`config.mk`:
```
export PLATFORM = asap7
export DESIGN_NAME = imm_decode_stage_flat
export DESIGN_NICKNAME = d
export VERILOG_FILES = /design/src/rtl/control_types.sv /design/src/rtl/imm_decode_stage_if.sv /design/src/rtl/imm_form_core.sv /design/src/rtl/imm_decode_stage.sv /design/src/flat_wrapper.sv
export SDC_FILE = /design/constraint.sdc
export NUM_CORES = 1
export LEC_CHECK = 0
export BUFFER_PORTS_ARGS = -buffer_cell BUFx4_ASAP7_75t_R
export CORE_MARGIN = 1.2
export CORE_UTILIZATION = 60
export CORNER = TC
export DETAILED_ROUTE_END_ITERATION = 6
export PLACE_DENSITY_LB_ADDON = 0.15
export SLEW_MARGIN = 30
export SYNTH_ARGS = -nofsm -noshare
export SYNTH_HDL_FRONTEND = slang
export SYNTH_SLANG_ARGS = --single-unit
```
`constraint.sdc`:
```
# times in ps, capacitances in fF
create_clock -name CLK -period 400 [get_ports CLK]
set_input_delay 120 -clock CLK [delete_from_list [all_inputs] [get_ports CLK]]
set_output_delay 120 -clock CLK [all_outputs]
set_load 10 [all_outputs]
```
`src/rtl/control_types.sv`:
```
// Shared control encodings and sizing constants for the immediate decode stage.
package control_types;

    typedef enum logic [2:0] {
        SE20_UI  = 3'b000,
        SE12_LI  = 3'b001,
        SE12_BR  = 3'b010,
        SE05     = 3'b011,
        ZE05_CS  = 3'b100,
        RSVD_101 = 3'b101,
        SE12_ST  = 3'b110,
        SE20_JP  = 3'b111
    } imm_ctrl;

    localparam int unsigned INST_W    = 25;
    localparam int unsigned ILL_CNT_W = 8;
    localparam int unsigned DEPTH     = 2;

endpackage

```
`src/rtl/imm_decode_stage_if.sv`:
```
// Upstream (instruction) and downstream (formed immediate) valid/ready channels.
interface imm_decode_stage_if #(
    parameter int unsigned XLEN  = 32,
    parameter int unsigned TAG_W = 32
) ();
    import control_types::*;

    logic               IN_VALID;
    logic               IN_READY;
    logic [INST_W-1:0]  IN_INST;
    imm_ctrl            IN_SEL;
    logic [TAG_W-1:0]   IN_TAG;

    logic               OUT_VALID;
    logic               OUT_READY;
    logic [XLEN-1:0]    OUT_IMM;
    logic [TAG_W-1:0]   OUT_TAG;
    logic               OUT_ILLEGAL;

    modport master (
        output IN_VALID, IN_INST, IN_SEL, IN_TAG, OUT_READY,
        input  IN_READY, OUT_VALID, OUT_IMM, OUT_TAG, OUT_ILLEGAL
    );

    modport slave (
        input  IN_VALID, IN_INST, IN_SEL, IN_TAG, OUT_READY,
        output IN_READY, OUT_VALID, OUT_IMM, OUT_TAG, OUT_ILLEGAL
    );

endinterface

```
`src/rtl/imm_form_core.sv`:
```
// Combinational RISC-V immediate formation from INST[31:7] and a format select.
module imm_form_core
    import control_types::*;
#(
    parameter int unsigned XLEN = 32
) (
    input  logic [INST_W-1:0] i_inst,
    input  imm_ctrl           i_sel,
    output logic [XLEN-1:0]   o_imm_c,
    output logic              o_illegal_c
);

    logic [31:7] w_inst;
    logic        w_sign;
    logic [31:0] w_imm_u;
    logic [31:0] w_imm_i;
    logic [31:0] w_imm_s;
    logic [31:0] w_imm_b;
    logic [31:0] w_imm_j;
    logic [5:0]  w_shamt;

    assign w_inst = i_inst;
    assign w_sign = w_inst[31];

    // Every signed format is first built as a sign-extended 32-bit value.
    assign w_imm_u = {w_inst[31:12], 12'b0};
    assign w_imm_i = {{20{w_sign}}, w_inst[31:20]};
    assign w_imm_s = {{20{w_sign}}, w_inst[31:25], w_inst[11:7]};
    assign w_imm_b = {{19{w_sign}}, w_inst[31], w_inst[7], w_inst[30:25], w_inst[11:8], 1'b0};
    assign w_imm_j = {{11{w_sign}}, w_inst[31], w_inst[19:12], w_inst[20], w_inst[30:21], 1'b0};

    // Shift amount field is one bit wider on RV64.
    assign w_shamt = (XLEN == 64) ? w_inst[25:20] : {1'b0, w_inst[24:20]};

    always_comb begin
        o_imm_c     = '0;
        o_illegal_c = 1'b0;
        case (i_sel)
            SE20_UI: o_imm_c = XLEN'($signed(w_imm_u));
            SE12_LI: o_imm_c = XLEN'($signed(w_imm_i));
            SE12_ST: o_imm_c = XLEN'($signed(w_imm_s));
            SE12_BR: o_imm_c = XLEN'($signed(w_imm_b));
            SE20_JP: o_imm_c = XLEN'($signed(w_imm_j));
            SE05:    o_imm_c = XLEN'(w_shamt);
            ZE05_CS: o_imm_c = XLEN'(w_inst[19:15]);
            default: o_illegal_c = 1'b1;
        endcase
    end

endmodule

```
`src/rtl/imm_decode_stage.sv`:
```
// Immediate decode stage: forms the immediate at accept time and holds it in a
// 2-entry in-order buffer with registered valid/ready handshakes.
module imm_decode_stage
    import control_types::*;
#(
    parameter int unsigned XLEN  = 32,
    parameter int unsigned TAG_W = 32
) (
    input  logic                 CLK,
    input  logic                 RST,
    input  logic                 FLUSH,
    output logic [ILL_CNT_W-1:0] ILL_CNT,
    imm_decode_stage_if.slave    bus
);

    localparam int unsigned CNT_W = 2;

    typedef struct packed {
        logic [XLEN-1:0]  imm;
        logic [TAG_W-1:0] tag;
        logic             ill;
    } entry_t;

    entry_t               r_head;
    entry_t               r_tail;
    logic [CNT_W-1:0]     r_count;
    logic                 r_in_ready;
    logic                 r_out_valid;
    logic [ILL_CNT_W-1:0] r_ill_cnt;

    entry_t               w_new;
    entry_t               w_head_nxt;
    entry_t               w_tail_nxt;
    logic [CNT_W-1:0]     w_count_nxt;
    logic [ILL_CNT_W-1:0] w_ill_cnt_nxt;
    logic [XLEN-1:0]      w_form_imm;
    logic                 w_form_ill;
    logic                 w_push;
    logic                 w_pop;

    imm_form_core #(.XLEN(XLEN)) u_form (
        .i_inst      (bus.IN_INST),
        .i_sel       (bus.IN_SEL),
        .o_imm_c     (w_form_imm),
        .o_illegal_c (w_form_ill)
    );

    assign w_new  = '{imm: w_form_imm, tag: bus.IN_TAG, ill: w_form_ill};
    assign w_push = bus.IN_VALID & r_in_ready;
    assign w_pop  = r_out_valid & bus.OUT_READY;

    // Next-state for the buffer; head is always the oldest live entry.
    always_comb begin
        w_head_nxt    = r_head;
        w_tail_nxt    = r_tail;
        w_count_nxt   = r_count;
        w_ill_cnt_nxt = r_ill_cnt;
        if (FLUSH) begin
            w_count_nxt = '0;
        end else begin
            case ({w_push, w_pop})
                2'b10: begin
                    if (r_count == '0) w_head_nxt = w_new;
                    else               w_tail_nxt = w_new;
                    w_count_nxt = r_count + CNT_W'(1);
                end
                2'b01: begin
                    if (r_count == CNT_W'(DEPTH)) w_head_nxt = r_tail;
                    w_count_nxt = r_count - CNT_W'(1);
                end
                2'b11: begin
                    if (r_count == CNT_W'(DEPTH)) begin
                        w_head_nxt = r_tail;
                        w_tail_nxt = w_new;
                    end else begin
                        w_head_nxt = w_new;
                    end
                end
                default: ;
            endcase
            if (w_push && w_new.ill && (r_ill_cnt != '1))
                w_ill_cnt_nxt = r_ill_cnt + ILL_CNT_W'(1);
        end
    end

    always_ff @(posedge CLK) begin
        if (RST) begin
            r_head      <= '0;
            r_tail      <= '0;
            r_count     <= '0;
            r_in_ready  <= 1'b1;
            r_out_valid <= 1'b0;
            r_ill_cnt   <= '0;
        end else begin
            r_head      <= w_head_nxt;
            r_tail      <= w_tail_nxt;
            r_count     <= w_count_nxt;
            r_in_ready  <= (w_count_nxt < CNT_W'(DEPTH));
            r_out_valid <= (w_count_nxt != '0);
            r_ill_cnt   <= w_ill_cnt_nxt;
        end
    end

    assign bus.IN_READY    = r_in_ready;
    assign bus.OUT_VALID   = r_out_valid;
    assign bus.OUT_IMM     = r_head.imm;
    assign bus.OUT_TAG     = r_head.tag;
    assign bus.OUT_ILLEGAL = r_head.ill;
    assign ILL_CNT         = r_ill_cnt;

endmodule

```
`src/flat_wrapper.sv`:
```
// flat-port wrapper written by rule: the top's interface ports become plain ports
module imm_decode_stage_flat import control_types::*;
#(
    parameter int unsigned XLEN  = 32,
    parameter int unsigned TAG_W = 32
)
  (CLK, RST, FLUSH, ILL_CNT, bus_IN_VALID, bus_IN_INST, bus_IN_SEL, bus_IN_TAG, bus_OUT_READY, bus_IN_READY, bus_OUT_VALID, bus_OUT_IMM, bus_OUT_TAG, bus_OUT_ILLEGAL);
  imm_decode_stage_if #(.XLEN(XLEN), .TAG_W(TAG_W)) bus_i ();
  input  logic CLK;
  input  logic RST;
  input  logic FLUSH;
  output logic [ILL_CNT_W-1:0] ILL_CNT;
  input wire logic [$bits(bus_i.IN_VALID)-1:0] bus_IN_VALID;
  input wire logic [$bits(bus_i.IN_INST)-1:0] bus_IN_INST;
  input wire logic [$bits(bus_i.IN_SEL)-1:0] bus_IN_SEL;
  input wire logic [$bits(bus_i.IN_TAG)-1:0] bus_IN_TAG;
  input wire logic [$bits(bus_i.OUT_READY)-1:0] bus_OUT_READY;
  output wire logic [$bits(bus_i.IN_READY)-1:0] bus_IN_READY;
  output wire logic [$bits(bus_i.OUT_VALID)-1:0] bus_OUT_VALID;
  output wire logic [$bits(bus_i.OUT_IMM)-1:0] bus_OUT_IMM;
  output wire logic [$bits(bus_i.OUT_TAG)-1:0] bus_OUT_TAG;
  output wire logic [$bits(bus_i.OUT_ILLEGAL)-1:0] bus_OUT_ILLEGAL;
  assign bus_i.IN_VALID = bus_IN_VALID;
  assign bus_i.IN_INST = bus_IN_INST;
  assign bus_i.IN_SEL = bus_IN_SEL;
  assign bus_i.IN_TAG = bus_IN_TAG;
  assign bus_i.OUT_READY = bus_OUT_READY;
  assign bus_IN_READY = bus_i.IN_READY;
  assign bus_OUT_VALID = bus_i.OUT_VALID;
  assign bus_OUT_IMM = bus_i.OUT_IMM;
  assign bus_OUT_TAG = bus_i.OUT_TAG;
  assign bus_OUT_ILLEGAL = bus_i.OUT_ILLEGAL;
  imm_decode_stage #(.XLEN(XLEN), .TAG_W(TAG_W)) u_core (.CLK(CLK), .RST(RST), .FLUSH(FLUSH), .ILL_CNT(ILL_CNT), .bus(bus_i));
endmodule
```
==> results of run 1 <==
[worst reg2reg max path, delay by kind of cell (launching register included)]
family | cells | stage delay [ps]
AND/OR/NAND/NOR | 3 | 110
flip-flops | 1 | 68
AO/OA/AOI/OAI | 1 | 93
buffers and inverters | 1 | 39
[cells by family after synthesis]
logic type,synth area share [%]
XOR/XNOR,0.625
AO/OA/AOI/OAI,30.2
AND/OR/NAND/NOR,17.6
flip-flops,40.3
buffers and inverters,11.2
[metal layers]
layer	vias to the layer above	share of wire [%]	wire, um	track usage, %
M2	4097	35	756	23.5
M4	113	11	241	3.26
M1	3007	-	-	-
M3	591	49	1070	21.8
M6	0	0	0	0
M5	0	4.4	95	3.87
M7	-	0	0	0
[where the power goes]
part	total (mW)	internal [mW]	switching [mW]
logic	0.203	0.0875	0.115
registers	0.464	0.452	0.0123
clock network	0.416	0.250	0.166
total	1.08	0.789	0.293
[final timing paths]
path	startpoint	end	slack [ps]	depth (start not counted)
max	u_core.ILL_CNT[0]	ILL_CNT[0]	67	2
min	u_core.bus.OUT_ILLEGAL	u_core.bus.OUT_ILLEGAL	58	1
max reg2reg	u_core.bus.IN_READY	u_core.r_tail[55]	85	5
min reg2reg	u_core.bus.OUT_ILLEGAL	u_core.bus.OUT_ILLEGAL	58	1
[Yosys cell counts, types with 7 or more instances]
| master | count |
|---|---|
| AO21x1 | 55 |
| AOI211x1 | 8 |
| BUFx3 | 17 |
| BUFx2 | 40 |
| BUFx6f | 8 |
| AND2x2 | 18 |
| INVx1 | 119 |
| NAND2x1 | 96 |
| AO32x1 | 26 |
| AO221x1 | 37 |
| OA211x2 | 92 |
| AND3x1 | 22 |
| OR2x2 | 7 |
| OA21x2 | 35 |
| NOR2x1 | 38 |
| OR3x1 | 8 |
| DFFHQNx1 | 142 |
[area by class of cell]
| cell class | count | area share (%) |
|---|---|---|
| Sequential cell | 142 | 34.3 |
| Tap cell | 94 | 2.27 |
| Inverter | 123 | 4.52 |
| Timing Repair Buffer | 154 | 13.4 |
| Clock inverter | 7 | 0.459 |
| Clock buffer | 25 | 3.94 |
| Multi-Input combinational cell | 473 | 41.2 |
[per-stage QoR]
step	power (mW)	setup slack, ps	util, %
2_1_floorplan	0.630	83.1	-
4_1_cts	1.08	65.1	73.1
3_3_place_gp	0.676	33.5	69.9
6_report	1.08	66.9	73.1
5_1_grt	1.10	58.3	73.1
3_5_place_dp	0.679	27.6	69.9
[sequential cells by signal (all words and copies together) (netlist names)]
signal,cells
u_core.bus.OUT_IMM,32
u_core.bus.OUT_VALID,1
u_core.ILL_CNT,8
u_core.r_tail,65
u_core.bus.OUT_TAG,32
u_core.bus.IN_READY,1
u_core.r_count,2
u_core.bus.OUT_ILLEGAL,1
[cell usage in the layout, fill, tap and decap left out, types with 7 or more instances in the layout]
cell and n:
BUFx6f 7, AO221x1 37, AND3x1 22, AND2x2 18, AO21x1 55, BUFx4 140, INVx1 118, BUFx10 21
AOI211x1 8, NOR2x1 38, OR2x2 7, OA21x2 35, AO32x1 26, OR3x1 8, OA211x2 92, DFFHQNx1 142
NAND2x1 96
==> qor.csv, run 1 <==
metric,value,unit
placed instance count,986,
Final period util,83.3,%
Slew Limit Headroom,51.6,%
crit-path cells,INVx1 > BUFx4,
TritonCTS Buffers,17,
Mapped Cells,805,
Worst Path Arrival,213,ps
syn avg cell area,0.127,um^2
cts repair resizes,0,
crit path buf inv count,2,
"Primary FF master, synth",DFFHQNx1,
count of nets after finishing,976,
"delay-heaviest family, CP",flip-flops,
Synth top area share,40.3,%
Max Slew Vio Count,0,
H-tree depth,4,
vias in the first global route,7227,
worst path required time,280,ps
final wirelength,2170,um
WL/cell,2.13,um
CP max-delay cell,DFFHQNx1,
largest net degree at the start of global routing,72,
root buffer cell,BUFx4,
full die area,240,um^2
FF/Latch Area,41.4,um^2
post-CTS setup buffers,0,
"FFs w/ async S/R, synth",0,%
Seq cells post-synth,142,
area delta synth->final,17.6,%
total gr overflow,0,
Final Non-Filler Cells,1018,
CP endpoint kind,output port,
# setup viols final,0,
cts-stage hold buffer count,0,
LEAKAGE,118,nW
IO Port Bufs,139,
Layout Skew,4.69,ps
First-pass DRT Iterations,4,
Worst Max-Slew Pin Slew,155,ps
Clock Tree Buf Depth,2,
placed wire-length estimate,1500,um
Critical Path Start Type,flop,
power per cell area,8960,nW/um^2
initial drt markers,368,
diodes inserted,0,
Final Hold Fails,0,
Die Wd,15.5,um
clock sinks,142,
design area,121,um^2
mapped cell area,103,um^2
Hold Path Class,reg -> reg,
DRC errors left,0,
"Reg clk slew, reported paths",14,ps
global placement routability congestion,0.588,
first-pass GRT wire length,3470,um
Peak Freq,3000,MHz
Synth area leaders,"DFFHQNx1, OA211x2, NAND2x1, AO221x1, INVx1",
Peak VDD IR,3050,uV
status,"finished, final reports clean",
total global-route track usage,10.8,%
classification of the worst setup path,reg -> out,
Synthesized Nets,870,
worst-path maximum fanout,5,
fillers,831,
height of the die,15.5,um
Yosys cell types,33,
max incr delay on CP,66,ps
share of cells above drive strength 1,39.0,%
multi-input logic area,49.7,um^2
CORE AREA,165,um^2
Vias/cell,7.67,
Post-DRT Antenna Nets,0,
RSZ-0062 raised after global routing,no,
vias,7808,
Post-Route Setup TNS,0,ps
max-cap viol count,0,
"Warnings, synthesis",1,
Hold Slack,58.4,ps
top cell type by total area after synthesis,DFFHQNx1,
IO Pins,140,
Initial Util,62.1,%
num rows,47,
clock latency on the worst-skew pair,84,ps
TritonCTS clock tree,built,
clock period minus worst slack,333,ps
register area share after synthesis,40.3,%
instance area at placement,115,um^2
Note: power is estimated with default switching activity, not from simulation.
==> inputs of run 2 (changes only) <==
--- a/config.mk
+++ b/config.mk
@@ -5,9 +5,10 @@
 export SDC_FILE = /design/constraint.sdc
 export NUM_CORES = 1
 export LEC_CHECK = 0
+export ABC_AREA = 1
 export BUFFER_PORTS_ARGS = -buffer_cell BUFx4_ASAP7_75t_R
 export CORE_MARGIN = 1.2
-export CORE_UTILIZATION = 60
+export CORE_UTILIZATION = 58
 export CORNER = TC
 export DETAILED_ROUTE_END_ITERATION = 6
 export PLACE_DENSITY_LB_ADDON = 0.15
==> constraint.sdc (replaced) <==
# times in ps, capacitances in fF
create_clock -name CLK -period 310 [get_ports CLK]
set_input_delay 93 -clock CLK [delete_from_list [all_inputs] [get_ports CLK]]
set_output_delay 93 -clock CLK [all_outputs]
set_load 10 [all_outputs]
==> run 2 against run 1 <==
- register-to-register slack lost 52 ps
- via count shrank 3.8%
- flip-flop and latch count is the same
- non-clock buffer count grew 29
- routed wire length shrank 6.3%
- largest cell class unchanged
- utilization shrank 2.1 points
- final cell count grew 13%
- power grew 49%
- clock skew grew 0.93 ps
- highest routed layer unchanged
==> qor.csv, run 2 <==
metric,value,unit,change
post-layout util,71.0,%,-2.1 points
# setup viols final,0,,unchanged
Max Slew Vio Count,0,,unchanged
"Reg clk slew, reported paths",17,ps,+3 ps
internal power,1.10,mW,+40%
first-pass GRT wire length,3400,um,-1.8%
total gr overflow,0,,unchanged
diodes inserted,0,,unchanged
vias,7511,,-3.8%
Peak Freq,3360,MHz,
Flop pwr share,39.2,%,-3.7 points
full die area,269,um^2,+12%
"commonest non-fill, non-tap cell in the layout",DFFHQNx1,,
num rows,51,,+8.5%
"Warnings, synthesis",1,,unchanged
CORE AREA,192,um^2,+16%
"Primary FF master, synth",DFFHQNx1,,
Synthesized Nets,960,,+10%
IO Pins,140,,unchanged
Clock Tree Buf Depth,2,,unchanged
max-cap viol count,0,,unchanged
Worst Max-Slew Pin Slew,91.7,ps,-63.1 ps
Gate power share,24.6,%,+5.9 points
CP max-delay cell,DFFHQNx1,,
TritonCTS Buffers,17,,unchanged
power per cell area,11800,nW/um^2,+32%
Seq cells post-synth,142,,unchanged
DRC errors left,0,,unchanged
worst-path maximum fanout,3,,-2
RSZ-0062 raised after global routing,no,,
worst path required time,217,ps,-63 ps
mapped cell area,114,um^2,+11%
worst slack at placement,0.329,ps,-27.3 ps
clock sinks,142,,unchanged
share of cells above drive strength 1,28.7,%,-10 points
total global-route track usage,9.66,%,-1.1 points
most frequent cells after synthesis,"DFFHQNx1, INVx1, OAI21x1",,
H-tree depth,4,,unchanged
TritonCTS clock tree,built,,
global placement routability congestion,0.542,,-7.8%
height of the die,16.4,um,+6.0%
clock period minus worst slack,298,ps,
Clk network pwr share,36.2,%,-2.2 points
crit-path cells,INVx2 > BUFx4f,,
Vias/cell,6.54,,-15%
classification of the worst setup path,reg -> out,,
max reg flops,65,,unchanged
clock latency on the worst-skew pair,83,ps,about the same
Initial Util,59.4,%,-2.8 points
Die Wd,16.4,um,+6.0%
Mapped Cells,895,,+11%
largest net degree at the start of global routing,49,,-32%
most frequent cells in the layout,"DFFHQNx1, BUFx4, INVx1, OAI21x1, AOI21x1",,
register area share after synthesis,36.3,%,-4.0 points
Hold Slack,39.9,ps,-18.5 ps
Worst Path Arrival,205,ps,-9 ps
final wirelength,2030,um,-6.3%
Peak VDD IR,4490,uV,+47%
root buffer cell,BUFx4,,
WL/cell,1.77,um,-17%
most flop-heavy register,u_core.r_tail,,
vias in the first global route,7137,,-1.2%
top-count cell post-synth,DFFHQNx1,,
max incr delay on CP,65,ps,about the same
IO Port Bufs,139,,unchanged
Critical Path Start Type,flop,,
status,"finished, final reports clean",,
Synth area leaders,"DFFHQNx1, OAI21x1, AOI21x1, NOR2x1, INVx1",,
Design Power,1.61,mW,+49%
Post-Route Setup TNS,0,ps,unchanged
"FFs w/ async S/R, synth",0,%,unchanged
count of nets after finishing,1099,,+13%
switch share,31.5,%,+4.4 points
Hold Path Class,in -> reg,,
top cell type by total area after synthesis,DFFHQNx1,,
crit path buf inv count,2,,unchanged
area delta synth->final,19.6,%,
CP endpoint kind,output port,,
syn avg cell area,0.127,um^2,-0.17%
First-pass DRT Iterations,3,,-1
initial drt markers,193,,-48%
placed wire-length estimate,1560,um,+3.6%
Synth top area share,36.3,%,-4.0 points
Post-DRT Antenna Nets,0,,unchanged
Final Hold Fails,0,,unchanged
Final period util,96.0,%,
LEAKAGE,124,nW,+5.3%
Slew Limit Headroom,71.3,%,+20 points
Yosys cell types,26,,-21%
"delay-heaviest family, CP",flip-flops,,
Layout Skew,5.62,ps,+0.927 ps
"crit path setup slack, layout",12.5,ps,-54.4 ps
sw power,508,uW,+73%
## run 2: power groups by stage
| stage | clock [mW] | combinational (mW) | sequential (mW) |
|---|---|---|---|
| 2_1_floorplan | 0 | 0.311 | 0.646 |
| 3_3_place_gp | 0 | 0.397 | 0.648 |
| 3_5_place_dp | 0 | 0.399 | 0.649 |
| 4_1_cts | 0.587 | 0.400 | 0.632 |
| 5_1_grt | 0.605 | 0.415 | 0.633 |
| 6_report | 0.582 | 0.397 | 0.631 |
## run 2: metal layers
| layer | GRT usage, % | routed length (um) |
|---|---|---|
| M4 | 3.21 | 170 |
| M6 | 0 | 0 |
| M3 | 18.7 | 963 |
| M2 | 22.6 | 818 |
| M7 | 0 | 0 |
| M5 | 2.60 | 76 |
## run 2: cells by family (layout without fill, tap and decap cells)
kind of cell,after synthesis,in the layout,synth area share (%)
AOI/OAI and AO/OA,358,358,36.9
xor gates and xnor gates,6,6,0.845
buffers and inverters,208,359,11.2
DFF,142,142,36.3
and+or+nand+nor,181,181,14.7
## run 2: final timing paths
path / start / to / slack, ps / cells past startpoint
max reg2reg: u_core.r_count[1] / u_core.bus.OUT_IMM[13] / 33 / 6
max: u_core.ILL_CNT[4] / ILL_CNT[4] / 12 / 2
min reg2reg: u_core.r_tail[11] / u_core.r_tail[11] / 54 / 1
min: bus_IN_TAG[18] / u_core.r_tail[19] / 40 / 3
## run 2: area by class of cell
class                      instances  area, um^2
clock buffer                      23        4.99
clock inverter                     8       0.977
fill                            1045        55.6
inverter                         145        6.59
multi-input combinational        545        59.7
sequential                       142        41.4
tap                              102        2.97
timing repair buffer             183        19.6
## run 2: tightest hold or removal path, delay by kind of cell
kind | cells | cell delay, ps
buf+inv | 1 | 23
compound gates | 2 | 20
## run 2: metrics by stage
| stage | instance area [um^2] | std cells |
|---|---|---|
| floorplan | 114 | 895 |
| global placement | 130 | 1109 |
| detailed placement | 130 | 1109 |
| CTS | 136 | 1143 |
| global route | 136 | 1148 |
| finish | 136 | 1148 |
## run 2: what timing repair did
action / in CTS / in global routing
endpoints found under the setup margin: 4 / 5
setup buffers: 3 / 5
endpoints found under the hold margin: 0 / 0
hold buffers: 0 / 0
gates resized for setup: 1 / 2
==> inputs of run 3 (changes only) <==
--- a/config.mk
+++ b/config.mk
@@ -10,8 +10,10 @@
 export CORE_MARGIN = 1.2
 export CORE_UTILIZATION = 58
 export CORNER = TC
+export CTS_CLUSTER_DIAMETER = 8
 export DETAILED_ROUTE_END_ITERATION = 6
 export PLACE_DENSITY_LB_ADDON = 0.15
+export RECOVER_POWER = 25
 export SLEW_MARGIN = 30
 export SYNTH_ARGS = -nofsm -noshare
 export SYNTH_HDL_FRONTEND = slang
==> run 3 against run 2 <==
- utilization is 0.35 points lower
- non-clock buffer count unchanged
- flip-flop and latch count unchanged
- die area unchanged
- setup slack worse by 0.82 ps
- final cell count did not move
- routed wire length about the same
- hold slack got worse by 1.1 ps
- critical path depth is the same
- sequential share of layout area increased by 0.15 points
- largest cell class unchanged
==> qor.csv, run 3 (synthesized netlist as in run 2, its figures left out) <==
metric,value,unit,change
first-pass GRT wire length,3400,um,unchanged
design area,136,um^2,-0.49%
Clock Tree Buf Depth,2,,unchanged
initial drt markers,188,,-2.6%
full die area,269,um^2,unchanged
vias,7499,,-0.16%
Final Hold Fails,0,,unchanged
diodes inserted,0,,unchanged
RSZ-0062 raised after global routing,no,,
Slew Limit Headroom,63.9,%,-7.4 points
Peak Freq,3350,MHz,-0.28%
IO Port Bufs,139,,unchanged
num rows,51,,unchanged
DRC errors left,0,,unchanged
crit path buf inv count,2,,unchanged
WL/cell,1.77,um,about the same
max incr delay on CP,59,ps,-6 ps
classification of the worst setup path,reg -> out,,
LEAKAGE,123,nW,-1.3%
share of cells above drive strength 1,28.3,%,-0.38 points
Worst Path Arrival,205,ps,about the same
max reg flops,65,,unchanged
area delta synth->final,19.0,%,
fillers,1049,,+0.38%
count of nets after finishing,1099,,unchanged
CP endpoint kind,output port,,
"crit path setup slack, layout",11.7,ps,-0.822 ps
crit-path cells,INVx2 > BUFx4,,
Max Slew Vio Count,0,,unchanged
TritonCTS Buffers,17,,unchanged
global placement routability congestion,0.542,,unchanged
clock sinks,142,,unchanged
Layout Skew,6.13,ps,+0.512 ps
H-tree depth,4,,unchanged
power per cell area,11800,nW/um^2,+0.25%
Peak VDD IR,4480,uV,-0.11%
Worst Max-Slew Pin Slew,115,ps,+23.8 ps
total gr overflow,0,,unchanged
Final period util,96.2,%,+0.27 points
worst slack at placement,0.329,ps,unchanged
height of the die,16.4,um,unchanged
"delay-heaviest family, CP",buffers and inverters,,
Vias/cell,6.53,,-0.16%
First-pass DRT Iterations,3,,unchanged
instance area at placement,130,um^2,unchanged
Post-Route Setup TNS,0,ps,unchanged
total global-route track usage,9.66,%,unchanged
Hold Path Class,in -> reg,,
CORE AREA,192,um^2,unchanged
largest net degree at the start of global routing,49,,unchanged
Critical Path Start Type,flop,,
worst-path maximum fanout,4,,+1
"Reg clk slew, reported paths",16,ps,about the same
most frequent cells in the layout,"DFFHQNx1, BUFx4, INVx1, OAI21x1, AOI21x1",,
final wirelength,2030,um,about the same
TritonCTS clock tree,built,,
placed wire-length estimate,1560,um,unchanged
status,"finished, final reports clean",,
# setup viols final,0,,unchanged
most flop-heavy register,u_core.r_tail,,
clock latency on the worst-skew pair,84,ps,about the same
worst path required time,217,ps,about the same
max-cap viol count,0,,unchanged
IO Pins,140,,unchanged
"commonest non-fill, non-tap cell in the layout",DFFHQNx1,,
vias in the first global route,7137,,unchanged
cts-stage hold buffer count,0,,unchanged
Die Wd,16.4,um,unchanged
root buffer cell,BUFx4,,
Post-DRT Antenna Nets,0,,unchanged
Initial Util,59.4,%,unchanged
CP max-delay cell,DFFHQNx1,,
clock period minus worst slack,298,ps,+0.822 ps
run 3: final cells by class:
class | instances | area (um^2) | share of cell area [%]
inverter | 145 | 6.55 | 4.83
tap | 102 | 2.97 | 2.19
clock inverter | 8 | 0.977 | 0.721
timing repair buffer | 183 | 19.1 | 14.1
clock buffer | 23 | 4.99 | 3.68
multi-input combinational | 545 | 59.6 | 44.0
sequential | 142 | 41.4 | 30.5
run 3: final timing paths:
path                                     startpoint  slack, ps  cells after the start                endpoint
worst max-delay path              u_core.ILL_CNT[2]         12                      2              ILL_CNT[2]
worst min-delay path                 bus_IN_TAG[27]         39                      3       u_core.r_tail[28]
worst max register to register  u_core.bus.IN_READY         19                      7  u_core.bus.OUT_TAG[25]
worst min register to register    u_core.r_tail[11]         54                      1       u_core.r_tail[11]
run 3: per-layer routing:
metal | wire [um] | track usage [%] | vias up
M2 | 815 | 22.6 | 3917
M3 | 968 | 18.7 | 334
M1 | - | - | 3166
M5 | 73 | 2.60 | 0
M7 | 0 | 0 | -
M4 | 172 | 3.21 | 82
M6 | 0 | 0 | 0
run 3: what timing repair did:
item                                   CTS  global route
cloned                                   0             0
resized for setup                        1             2
setup buffers                            3             5
endpoints found under the hold margin    0             0
setup endpoints to repair                4             5
run 3: worst min-delay path, stage by stage:
cell and delay, ps:
BUFx4 23, OAI21x1 12, AOI21x1 8
run 3: power breakdown:
group / leakage [nW] / switching (mW) / total [mW] / internal [mW]
Clock: 8.46 / 0.232 / 0.583 / 0.351
Combinational: 82.7 / 0.251 / 0.393 / 0.141
Sequential: 31.7 / 0.0234 / 0.631 / 0.608
run 3: metrics by stage:
stage / hold WS [ps] / utilization [%] / power [mW] / cells
finish: 38.7 / 70.7 / 1.61 / 1148
floorplan: 53.4 / - / 0.957 / 895
global route: 34.7 / 70.7 / 1.65 / 1148
global placement: 54.5 / 67.5 / 1.05 / 1109
detailed placement: 55.0 / 67.5 / 1.05 / 1109
CTS: 37.2 / 70.8 / 1.62 / 1143
